**src/rtl/ofmap_packetizer.sv**
```systemverilog
// Converts output-spike / row-end events into 64-bit NoC packets via a FIFO and counts DONE pops per timestep.
// Optional statistics outputs are built when OFMAP_PACKETIZER_STATS_EN is defined.
module ofmap_packetizer #(
   parameter int unsigned FIFO_DEPTH   = 8,
   parameter int unsigned SRC_ADDR     = 9,
   parameter int unsigned DST_ADDR     = 0,
   parameter int unsigned OFMAP_DIM    = 21,
   parameter int unsigned DONES_PER_TS = 7
) (
   input  logic        clk,
   input  logic        rst_n,
   input  logic        in_valid,
   output logic        in_ready,
   input  logic [4:0]  in_x,
   input  logic [4:0]  in_y,
   input  logic        in_fire,
   input  logic        in_last,
   output logic        pkt_valid,
   input  logic        pkt_ready,
   output logic [63:0] pkt_data,
   output logic [7:0]  ts_count,
`ifdef OFMAP_PACKETIZER_STATS_EN
   output logic [15:0] stat_spikes,
   output logic [15:0] stat_drops,
`endif
   output logic        err_range
);

   localparam int unsigned AW        = $clog2(FIFO_DEPTH);
   localparam logic [63:0] HDR       = {4'(SRC_ADDR), 4'(DST_ADDR), 2'b11, 54'd0};
   localparam logic [9:0]  DONE_CODE = 10'h1FF;
   localparam logic [5:0]  DIM       = 6'(OFMAP_DIM);
   localparam logic [AW:0] READY_MAX = (AW+1)'(FIFO_DEPTH - 2);
   localparam logic [7:0]  DONE_LAST = 8'(DONES_PER_TS - 1);

   typedef enum logic {COUNT, ROLL} tsState_t;

   logic [63:0]   mem [FIFO_DEPTH];
   logic [AW-1:0] rdPtr, wrPtr, wrPtrNext1;
   logic [AW:0]   occ, occNext;
   logic [1:0]    numPush;
   logic          accept, inRange, pushSpike, pushDone, dropSpike;
   logic          pop, headDone, popDone, popSpike;
   logic [7:0]    doneCnt;
   tsState_t      state, stateNext;

   assign accept     = in_valid & in_ready;
   assign inRange    = ({1'b0, in_x} < DIM) & ({1'b0, in_y} < DIM);
   assign pushSpike  = accept & in_fire & inRange;
   assign dropSpike  = accept & in_fire & ~inRange;
   assign pushDone   = accept & in_last;
   assign numPush    = {1'b0, pushSpike} + {1'b0, pushDone};
   assign wrPtrNext1 = wrPtr + AW'(1);

   assign pkt_valid = (occ != '0);
   assign pkt_data  = pkt_valid ? mem[rdPtr] : '0;
   assign pop       = pkt_valid & pkt_ready;
   assign headDone  = (pkt_data[9:0] == DONE_CODE);
   assign popDone   = pop & headDone;
   assign popSpike  = pop & ~headDone;
   assign occNext   = occ + (AW+1)'(numPush) - (AW+1)'(pop);

   // DONE lands in the slot after the spike when both are written together
   always_ff @(posedge clk) begin
      if (pushSpike) mem[wrPtr] <= HDR | {54'd0, in_x, in_y};
      if (pushDone)  mem[pushSpike ? wrPtrNext1 : wrPtr] <= HDR | {54'd0, DONE_CODE};
   end

   always_ff @(posedge clk or negedge rst_n) begin
      if (!rst_n) begin
         rdPtr     <= '0;
         wrPtr     <= '0;
         occ       <= '0;
         in_ready  <= 1'b0;
         err_range <= 1'b0;
      end else begin
         wrPtr    <= wrPtr + AW'(numPush);
         rdPtr    <= rdPtr + AW'(pop);
         occ      <= occNext;
         in_ready <= (occNext <= READY_MAX);
         if (dropSpike) err_range <= 1'b1;
      end
   end

   always_ff @(posedge clk or negedge rst_n) begin
      if (!rst_n) state <= COUNT;
      else        state <= stateNext;
   end

   always_comb begin
      stateNext = state;
      case (state)
         COUNT:   if (popDone && doneCnt == DONE_LAST) stateNext = ROLL;
         ROLL:    stateNext = COUNT;
         default: stateNext = COUNT;
      endcase
   end

   always_ff @(posedge clk or negedge rst_n) begin
      if (!rst_n) begin
         doneCnt  <= '0;
         ts_count <= '0;
      end else if (state == ROLL) begin
         doneCnt  <= {7'd0, popDone};
         ts_count <= ts_count + 8'd1;
      end else if (popDone) begin
         doneCnt  <= doneCnt + 8'd1;
      end
   end

`ifdef OFMAP_PACKETIZER_STATS_EN
   always_ff @(posedge clk or negedge rst_n) begin
      if (!rst_n) begin
         stat_spikes <= '0;
         stat_drops  <= '0;
      end else if (state == ROLL) begin
         stat_spikes <= {15'd0, popSpike};
         stat_drops  <= {15'd0, dropSpike};
      end else begin
         if (popSpike && stat_spikes != '1) stat_spikes <= stat_spikes + 16'd1;
         if (dropSpike && stat_drops != '1) stat_drops <= stat_drops + 16'd1;
      end
   end
`else
   // statistics counters not built
`endif

endmodule

```
**config.mk**
```make
export PLATFORM = ihp-sg13g2
export DESIGN_NAME = ofmap_packetizer
export DESIGN_NICKNAME = d
export VERILOG_FILES = /design/src/rtl/ofmap_packetizer.sv
export SDC_FILE = /design/constraint.sdc
export NUM_CORES = 1
export LEC_CHECK = 0
export BUFFER_PORTS_ARGS = -buffer_cell sg13g2_buf_4
export CAP_MARGIN = 20
export CORE_ASPECT_RATIO = 0.5
export CORE_UTILIZATION = 45
export DETAILED_ROUTE_END_ITERATION = 10
export PLACE_DENSITY = 0.7
export SYNTH_ARGS = -nofsm -noshare
export SYNTH_HDL_FRONTEND = slang
export SYNTH_SLANG_ARGS = --single-unit
export TNS_END_PERCENT = 30
```
**constraint.sdc**
```tcl
create_clock -name clk -period 4 [get_ports clk]
set_input_delay 0.4 -clock clk [delete_from_list [all_inputs] [get_ports clk]]
set_output_delay 0.4 -clock clk [all_outputs]
set_load 0.005 [all_outputs]
```
# After elaboration in Yosys (flattened, before gate mapping)
# Memories as Yosys holds them, arrays and structs flattened.
# Index checks and enable logic that the tools add are counted.
# word_totals
regBits	29
ram_bits	80
elab_cells	45
mem_count	1
in_bits	16
# memory_table
name	depth	word_bits	rd	rd_ports_with_merged_regs	write_ports	line	text
mem	8	10	1	0	2	38	logic [63:0] mem [FIFO_DEPTH];
# classes
reduce_logical	3
n_addsub	8
n_mux	10
magnitude_cmp	3
n_eq_ne	2
n_bitwise	10
# op_table
op	n
two-way mux 64 bit	1
adder 8 x 1 -> 8 bit, second input constant	2
two-way mux 8 bit	2
== test 10 x 9 -> 1 bit, second input constant	1
less-than comparator 5 bit, second input constant	2
AND 1 bit	8
== test 8 x 3 -> 1 bit, second input constant	1
two-way mux 1 bit	5
adder 4 x 2 -> 4 bit	1
<= comparator 4 x 3 -> 1 bit, second input constant	1
nonzero test 4 bit	1
subtractor 4 x 1 -> 4 bit	1
adder 3 x 1 -> 3 bit	1
adder 3 x 1 -> 3 bit, second input constant	1
adder 3 x 2 -> 3 bit	1
two-way mux 3 bit	1
adder 1 x 1 -> 2 bit	1
NOT 1 bit	2
one-hot mux 1 bit (2 select lines)	1
nonzero test 2 bit	1
logical AND 1 bit	1

# Logic depth before layout (Yosys ltp)
# Gate-level depths: netlist (run 1).
# depth
word_depth	7
depth_mapped	11
depth_no_buf	7

# Worst setup path after synthesis (run 1)
# OpenSTA, ideal clock, no wires.
# synth_timing
path_type	in2reg
from	input in_y[0]
to	memory mem[1][0] (netlist bit)
setup_ps	118
path_stages	7
t_arrival_ps	1495
setup_slack_ps	2387
required_ps	3882
n_path_buf	1
path_cell_list	buf_16 o21ai_1 a21oi_2 nor3_2 xnor2_1 nor4_2 or2_1
# synth_rtl
element	line	text
start: declaration	15	input logic [4:0] in_y,
end: declaration	38	

# Worst setup path after layout (run 1)
# layout_timing
from	register rdPtr[0]
to	register doneCnt[7]
# layout_between
elab_chain_cells	5
# layout_lines
element	line	text
start: declaration	39	logic [AW-1:0] rdPtr, wrPtr, wrPtrNext1;
start signal: assignment	78	rdPtr <= rdPtr + AW'(pop);
memory (8 x 10 bit)	--	
two-way mux 64 bit	56	assign pkt_data = pkt_valid ? mem[rdPtr] : '0;
== test 10 x 9 -> 1 bit	58	assign headDone = (pkt_data[9:0] == DONE_CODE);
AND 1 bit	59	assign popDone = pop & headDone;
nonzero test 2 bit (no source line)	--	
end signal: assignment	104	doneCnt <= {7'd0, popDone};
end signal: assignment	107	doneCnt <= doneCnt + 8'd1;
end: declaration	44	logic [7:0] doneCnt;
# Every way passes these cells.
# A chain may end at the register's enable or synchronous reset.

==> summary.md, run 1 <==
| Metric | Value |
|---|---|
| Layout cell share with drive strength beyond 1 | about 10% |
| Reg2reg path depth | 9 |
| Clock Power Share | roughly 20% |
| Clock buffers created by TritonCTS | 17 |
| Via Count | around 4,200 |
| Cell Area, Synth | ~12,000 um2 |
| Placed standard-cell area | approximately 12,000 um2 |
| Clock tree buffer depth | 2 |
| Metal2 Routed Length | 10,400 um |
| Final setup violation count | 0 |
| Setup fix buffers added after clock tree synthesis | 0 |
| Clock latency on the worst-skew pair | around 0.3 ns |
| Gate family responsible for the most delay along the worst path | buffers and inverters |
| Most numerous cell on the critical path | sg13g2_buf_1 |
| Final hold violation count | 0 |
| Resized cells post-CTS | 0 |
| Clk sink count | ~110 |
| Clock tree skew after final layout | 0.00632 ns |
| Worst-case vdd ir drop | slightly above 0.006 V |
| Instance count of the mapped netlist | 583 |
| Gr usage total | 7.15% |
| Seq pwr share | about half |
| Yosys Warn Count | 1 |
| Last weighted congestion value of the routability-driven placer | between 0.4 and 0.5 |
| Cell taking the most area after synthesis | sg13g2_dfrbpq_1 |
| Internal power of the cells | about 3500 uW |
| Synthesized area divided by synthesized cell count | around 20 um2 |
| Critical-path cell list | buf_1 > buf_1 > mux2_1 > mux4_1 > nand2b_1 > or4_1 > buf_1 > nor3_2 > mux2_1 |
| Post-layout util | 52.4% |
| Slew at the pin with the worst max-slew slack | between 0.5 and 0.6 ns |
| Max-capacitance violation count | 0 |
| Post-Layout Inst Area | between 10,000 and 15,000 um2 |
| Die span in x | roughly 260 um |
| Diodes inserted | 0 |
| R2R Setup Slk | roughly 1.8 ns |
| Critical path's largest stage delay | ~0.3 ns |
| Average detailed-routed wire length per instance | 28.4 um |
| Global-route wire length before repair | around 32,000 um |
| Antenna violations before repair | 0 |
| Effective utilization at floorplan | ~47% |
| Peak fanout along the critical path | 8 |
| Violations in the final reports | fanout limit |
| RSZ-0062 raised after global routing | no |
| Max-slew headroom | 79.7% |
| Largest net degree at the start of global routing | 17 |
| Count of nets after finishing | approximately 740 |
| Post-CTS Hold Fix Bufs | 0 |
| Well Taps | 0 |
| Placed instance count | about 700 |
| Switch share | a little under a quarter |
| Comb pwr share | roughly 30% |
| Outcome | finished with violations |
| Deepest level of the CTS H-tree | 4 |
| Final TNS setup | 0 ns |
| Most used standard cells in the synthesized netlist | sg13g2_dfrbpq_1 (109), sg13g2_mux2_1 (93), sg13g2_or2_1 (73), sg13g2_buf_1 (57), sg13g2_nand3_1 (22) |
| CP Buf/Inv Count | 3 |
| Detailed Place HPWL | between 15,000 and 20,000 um |
| Detail Route Metal3 WL | approximately 10000 um |
| I/O Buffers | 40 |
| Post-synth cell types | 37 |
| Switching power | around 1000 uW |
| Most frequent cell after synthesis | sg13g2_dfrbpq_1 |
| Biggest area contributors in the synthesized netlist | sg13g2_dfrbpq_1 (46%), sg13g2_mux2_1 (15%), sg13g2_or2_1 (5.7%) |
| Full die area | around 39,000 um2 |
| Cell Rows | 29 |
| CTS root buffer | sg13g2_buf_8 |
| Routed vias/inst | 5.81 |
| Power per standard cell area | around 350 nW/um2 |
| IO Count | ~90 |
| Achievable Freq | about 450 MHz |
| Total Routed Length | ~20,000 um |
| Leakage Power | roughly 0.8 uW |
| DRC violation count after routing | 0 |
| Detailed-routing iteration count for the pre-antenna-repair pass | 4 |
| Fraction of post-synthesis cell area in the top cell type by area | a little under half |
| Total stage count of the critical path | 9 |
| Total overflow reported by the global router | 0 |
| Critical Path Sink Type | flop |
| WP data arrival | between 2 and 2.5 ns |
| Post-synth top flop | sg13g2_dfrbpq_1 |
| Sequential fraction of the synthesis area | 46.2% |
| CP startpoint kind | flop |
| Initial detailed-routing violation count | about 220 |
| Required time at the worst-slack endpoint | 4.18 ns |
| Clock tree from TritonCTS | built |
| Vertical die dimension | between 100 and 150 um |
| Final clock period utilization by the worst path | a little under three fifths |
| Vias in the first global route | about 4,400 |
| Classification of the worst setup path | flop to flop |
| Pins Over Slew Limit | 0 |
| Total length of routed Metal4 wires | between 300 and 400 um |
| Number of flip-flops and latches in the synthesized netlist | between 100 and 150 |
| Clk pin slew, worst setup/hold paths | 0.03 ns |
| Final instance count without filler cells | ~720 |
| Crit path time final | ~2.2 ns |
| Critical Path Slowest Stage Cell | sg13g2_buf_1 |
| Path class of the lowest-slack min-delay path | input port to async pin |
| Floorplan Core Area | 24,800 um2 |
| Area growth, synth to finish | 12.3% |
| Max-fanout violation count | 1 |
| Number of nets with antenna violations after routing | 0 |
-- power groups by stage --
| stage | clock network, uW | logic [uW] | registers (uW) |
|---|---|---|---|
| finish | 913 | 1370 | 2250 |
| global route | 965 | 1500 | 2290 |
| CTS | 926 | 1370 | 2250 |
| detailed placement | 0 | 1360 | 2260 |
| global placement | 0 | 1340 | 2260 |
| floorplan | 0 | 1160 | 2150 |
-- layer usage --
layer / track usage (%) / share of wire (%)
Metal2: 17.0 / 51
Metal3: 12.1 / 48
Metal4: 0 / 1.8
Metal5: 0 / 0.019
-- cell usage in the layout, fill, tap and decap left out, types with 6 or more instances in the layout --
cell type	n
sg13g2_a21oi_1	11
sg13g2_and2_1	10
sg13g2_buf_1	48
sg13g2_buf_16	16
sg13g2_buf_4	40
sg13g2_dfrbpq_1	109
sg13g2_inv_1	17
sg13g2_mux2_1	93
sg13g2_mux4_1	17
sg13g2_nand2_1	18
sg13g2_nand3_1	22
sg13g2_nand4_1	7
sg13g2_nor2_1	12
sg13g2_nor2b_1	12
sg13g2_o21ai_1	15
sg13g2_or2_1	73
sg13g2_or3_1	6
sg13g2_tiehi	80
sg13g2_tielo	50
sg13g2_xnor2_1	15
-- sequential cells by signal (all words and copies together), names as in the netlist --
| register | count |
|---|---|
| doneCnt | 8 |
| err_range | 1 |
| in_ready | 1 |
| mem | 80 |
| occ | 4 |
| rdPtr | 3 |
| state | 1 |
| ts_count | 8 |
| wrPtr | 3 |
-- stage by stage --
step | worst slack [ns] | hold slack, ns | total power, uW
floorplan | 2.39 | 0.264 | 3310
global placement | 1.74 | 0.272 | 3600
detailed placement | 1.69 | 0.282 | 3630
CTS | 1.77 | 0.266 | 4550
global route | 1.63 | 0.264 | 4750
finish | 1.76 | 0.286 | 4530
-- layout make-up --
type | instances | area (um2)
Sequential cell | 109 | 5340
Clock inverter | 3 | 16.3
Tie cell | 130 | 943
Multi-Input combinational cell | 362 | 4940
Clock buffer | 17 | 749
Inverter | 14 | 76.2
Fill cell | 1338 | 11800
Timing Repair Buffer | 88 | 929
-- cell families (layout without fill, tap and decap cells) --
family	count (synthesis)	in the layout	share of synthesized area (%)
buffers and inverters	110	122	11.0
DFF	109	109	46.2
xor gates and xnor gates	20	20	2.51
muxes	114	114	20.9
and+or+nand+nor	191	191	16.0
AOI/OAI and AO/OA	37	37	3.28
other	2	130	0.125
-- final timing paths --
path / endpoint / startpoint
max: doneCnt[7]$_DFFE_PN0P_ / rdPtr[0]$_DFF_PN0_
min: ts_count[7]$_DFFE_PN0P_ / rst_n
max reg2reg: doneCnt[7]$_DFFE_PN0P_ / rdPtr[0]$_DFF_PN0_
min reg2reg: ts_count[7]$_DFFE_PN0P_ / ts_count[7]$_DFFE_PN0P_
max in group asynchronous: doneCnt[1]$_DFFE_PN0P_ / rst_n
min in group clk: ts_count[7]$_DFFE_PN0P_ / ts_count[7]$_DFFE_PN0P_
Note: power is estimated with default switching activity, not from simulation.
==> inputs of run 2 (changes only) <==
==> constraint.sdc (replaced) <==
create_clock -name clk -period 2.1 [get_ports clk]
set_input_delay 0.21 -clock clk [delete_from_list [all_inputs] [get_ports clk]]
set_output_delay 0.21 -clock clk [all_outputs]
set_load 0.005 [all_outputs]
==> run 2 against run 1 <==
  * Sequential cell count did not move
  * Register-to-register slack worse by 1.6 ns
  * Non-clock buffer count rose by 12
  * The run still ends with fanout limit unresolved
  * Die area unchanged
  * Routed wire length grew 5.3%
  * Via count increased by 1.5%
  * Core utilization increased by 0.65 points
  * Cell count up 1.7%
  * Sequential power grew 90%
==> summary.md, run 2 (synthesis results as in run 1) <==
| Metric | Value |
|---|---|
| Global-route wire length before repair | 32,700 um (+3.5%) |
| Outcome | finished with violations |
| Average detailed-routed wire length per instance | 29.5 um (+3.6%) |
| Most common cell after layout, fill and taps aside | sg13g2_dfrbpq_1 |
| Cell Rows | 29 (unchanged) |
| Largest net degree at the start of global routing | 17 (unchanged) |
| Via Count | 4,262 (+1.5%) |
| Detailed-routing iteration count for the pre-antenna-repair pass | 5 (+1) |
| Setup fix buffers added after clock tree synthesis | 0 (unchanged) |
| Final clock period utilization by the worst path | 91.0% (+35 points) |
| Final TNS setup | 0 ns (unchanged) |
| Switch share | 23.1% (+0.31 points) |
| Gr usage total | 7.50% (+0.35 points) |
| IO Count | 91 (unchanged) |
| Final setup violation count | 0 (unchanged) |
| Final hold violation count | 0 (unchanged) |
| Largest registers | mem x80, doneCnt x8, ts_count x8 |
| R2R Setup Slk | 0.19 ns (-1.57 ns) |
| Number of nets with antenna violations after routing | 0 (unchanged) |
| DRC violation count after routing | 0 (unchanged) |
| Clock tree skew after final layout | 0.00262 ns (-0.00371 ns) |
| Effective utilization at floorplan | 46.7% (unchanged) |
| WP data arrival | 2.08 ns (-0.34 ns) |
| Clock tree buffer depth | 2 (unchanged) |
| Clk sink count | 109 (unchanged) |
| Layout cell share with drive strength beyond 1 | 11.4% (+1.2 points) |
| Minimum setup slack after placement | 0.201 ns (-1.49 ns) |
| Crit path time final | 1.91 ns (-0.333 ns) |
| Classification of the worst setup path | flop to flop |
| Leakage Power | 0.819 uW (-0.31%) |
| Required time at the worst-slack endpoint | 2.27 ns (-1.91 ns) |
| Power per standard cell area | 662 nW/um2 (+90%) |
| Initial detailed-routing violation count | 227 (+3.7%) |
| Startpoint of the most critical register-to-register path | rdPtr[0]$_DFF_PN0_ |
| Clk pin slew, worst setup/hold paths | 0.03 ns (about the same) |
| CP startpoint kind | flop |
| Comb pwr share | 30.9% (+0.7 points) |
| Internal power of the cells | 6690 uW (+92%) |
| Violations in the final reports | fanout limit |
| Max-slew headroom | 85.7% (+5.9 points) |
| Die span in x | 262 um (unchanged) |
| I/O Buffers | 40 (unchanged) |
| Seq pwr share | 49.2% (-0.4 points) |
| Total overflow reported by the global router | 0 (unchanged) |
| Clock Power Share | 19.9% (-0.3 points) |
| Pins Over Slew Limit | 0 (unchanged) |
| Achievable Freq | 523 MHz (+17%) |
| Clock tree from TritonCTS | built |
| Worst-case vdd ir drop | 0.00676 V (+9.1%) |
| Switching power | 2020 uW (+95%) |
| Clock latency on the worst-skew pair | 0.30 ns (about the same) |
| Full die area | 38,800 um2 (unchanged) |
| Top library cells by usage in the layout, fill and taps aside | sg13g2_dfrbpq_1 (109), sg13g2_mux2_1 (93), sg13g2_tiehi (80) |
| Peak fanout along the critical path | 8 (unchanged) |
| Reg2reg path depth | 8 (-1) |
| Max-fanout violation count | 1 (unchanged) |
| Post-CTS Hold Fix Bufs | 0 (unchanged) |
| Critical Path Sink Type | flop |
| RSZ-0062 raised after global routing | no |
| Antenna violations before repair | 0 (unchanged) |
| Routed vias/inst | 5.80 (-0.13%) |
| Slack of the critical path | 0.189 ns (-1.57 ns) |
| Count of nets after finishing | 750 (+1.6%) |
| CTS root buffer | sg13g2_buf_8 |
| Detailed Place HPWL | 16,900 um (+4.8%) |
| Last weighted congestion value of the routability-driven placer | 0.479 (about the same) |
| Worst flop-to-flop path endpoint | doneCnt[4]$_DFFE_PN0P_ |
| Floorplan Core Area | 24,800 um2 (unchanged) |
| Max-capacitance violation count | 0 (unchanged) |
| Deepest level of the CTS H-tree | 4 (unchanged) |
| Well Taps | 0 (unchanged) |
| Vias in the first global route | 4,427 (-0.16%) |
| Area growth, synth to finish | 13.7% |
| Diodes inserted | 0 (unchanged) |
| Vertical die dimension | 148 um (unchanged) |
| Total Routed Length | 21,700 um (+5.3%) |
| Path class of the lowest-slack min-delay path | input port to async pin |
| Resized cells post-CTS | 0 (unchanged) |
| Register containing the most flip-flops in the final layout | mem |
| Flip-flop count of the largest register, all copies and words added | 80 (unchanged) |
| Clock buffers created by TritonCTS | 17 (unchanged) |
| Slew at the pin with the worst max-slew slack | 0.359 ns (-0.149 ns) |
[run 2: cell count changes in the layout (fill, tap and decap cells not counted), sizes merged]
cell / before / now
buf: 105 / 117
[run 2: worst max-delay path: stages, from the launching register on]
cell and delay [ns]:
sg13g2_dfrbpq_1 0.33, sg13g2_buf_2 0.22, sg13g2_mux4_1 0.22, sg13g2_and2_1 0.10, sg13g2_a22oi_1 0.13, sg13g2_or4_1 0.35, sg13g2_buf_1 0.18, sg13g2_or3_1 0.17
sg13g2_a21oi_1 0.08
[run 2: metal layers]
metal	track usage [%]	routed length, um	vias up
Metal2	17.8	10700	1929
Metal1	-	-	2219
Metal3	12.7	10200	108
Metal5	0	44	-
Metal4	0.0804	771	6
[run 2: area by class of cell]
type | count | area [um2]
Multi-Input combinational cell | 362 | 4940
Clock inverter | 3 | 16.3
Clock buffer | 17 | 749
Inverter | 14 | 76.2
Timing Repair Buffer | 100 | 1090
Fill cell | 1327 | 11600
Tie cell | 130 | 943
Sequential cell | 109 | 5340
[run 2: worst max path at each step]
stage / cells after the start / endpoint / startpoint
2_1_floorplan: 10 / doneCnt[7]$_DFFE_PN0P_ / rdPtr[0]$_DFF_PN0_
3_3_place_gp: 8 / doneCnt[5]$_DFFE_PN0P_ / rdPtr[0]$_DFF_PN0_
3_5_place_dp: 8 / doneCnt[4]$_DFFE_PN0P_ / rdPtr[0]$_DFF_PN0_
4_1_cts: 8 / doneCnt[4]$_DFFE_PN0P_ / rdPtr[0]$_DFF_PN0_
5_1_grt: 8 / doneCnt[2]$_DFFE_PN0P_ / rdPtr[0]$_DFF_PN0_
6_report: 8 / doneCnt[4]$_DFFE_PN0P_ / rdPtr[0]$_DFF_PN0_
[run 2: metrics by stage]
stage	hold slack, ns	std cells	util [%]	cell area [um2]	total power (uW)
global route	0.0735	735	53.1	13200	9120
CTS	0.0810	735	53.1	13200	8750
global placement	0.272	715	50.0	12400	6920
detailed placement	0.277	715	50.0	12400	6980
finish	0.102	735	53.1	13200	8710
floorplan	0.264	711	-	12500	6310
[run 2: power groups by stage]
stage,registers [uW],logic (uW),clock network [uW]
2_1_floorplan,4100,2210,0
3_3_place_gp,4290,2630,0
3_5_place_dp,4310,2670,0
4_1_cts,4290,2690,1770
5_1_grt,4350,2920,1840
6_report,4280,2690,1740
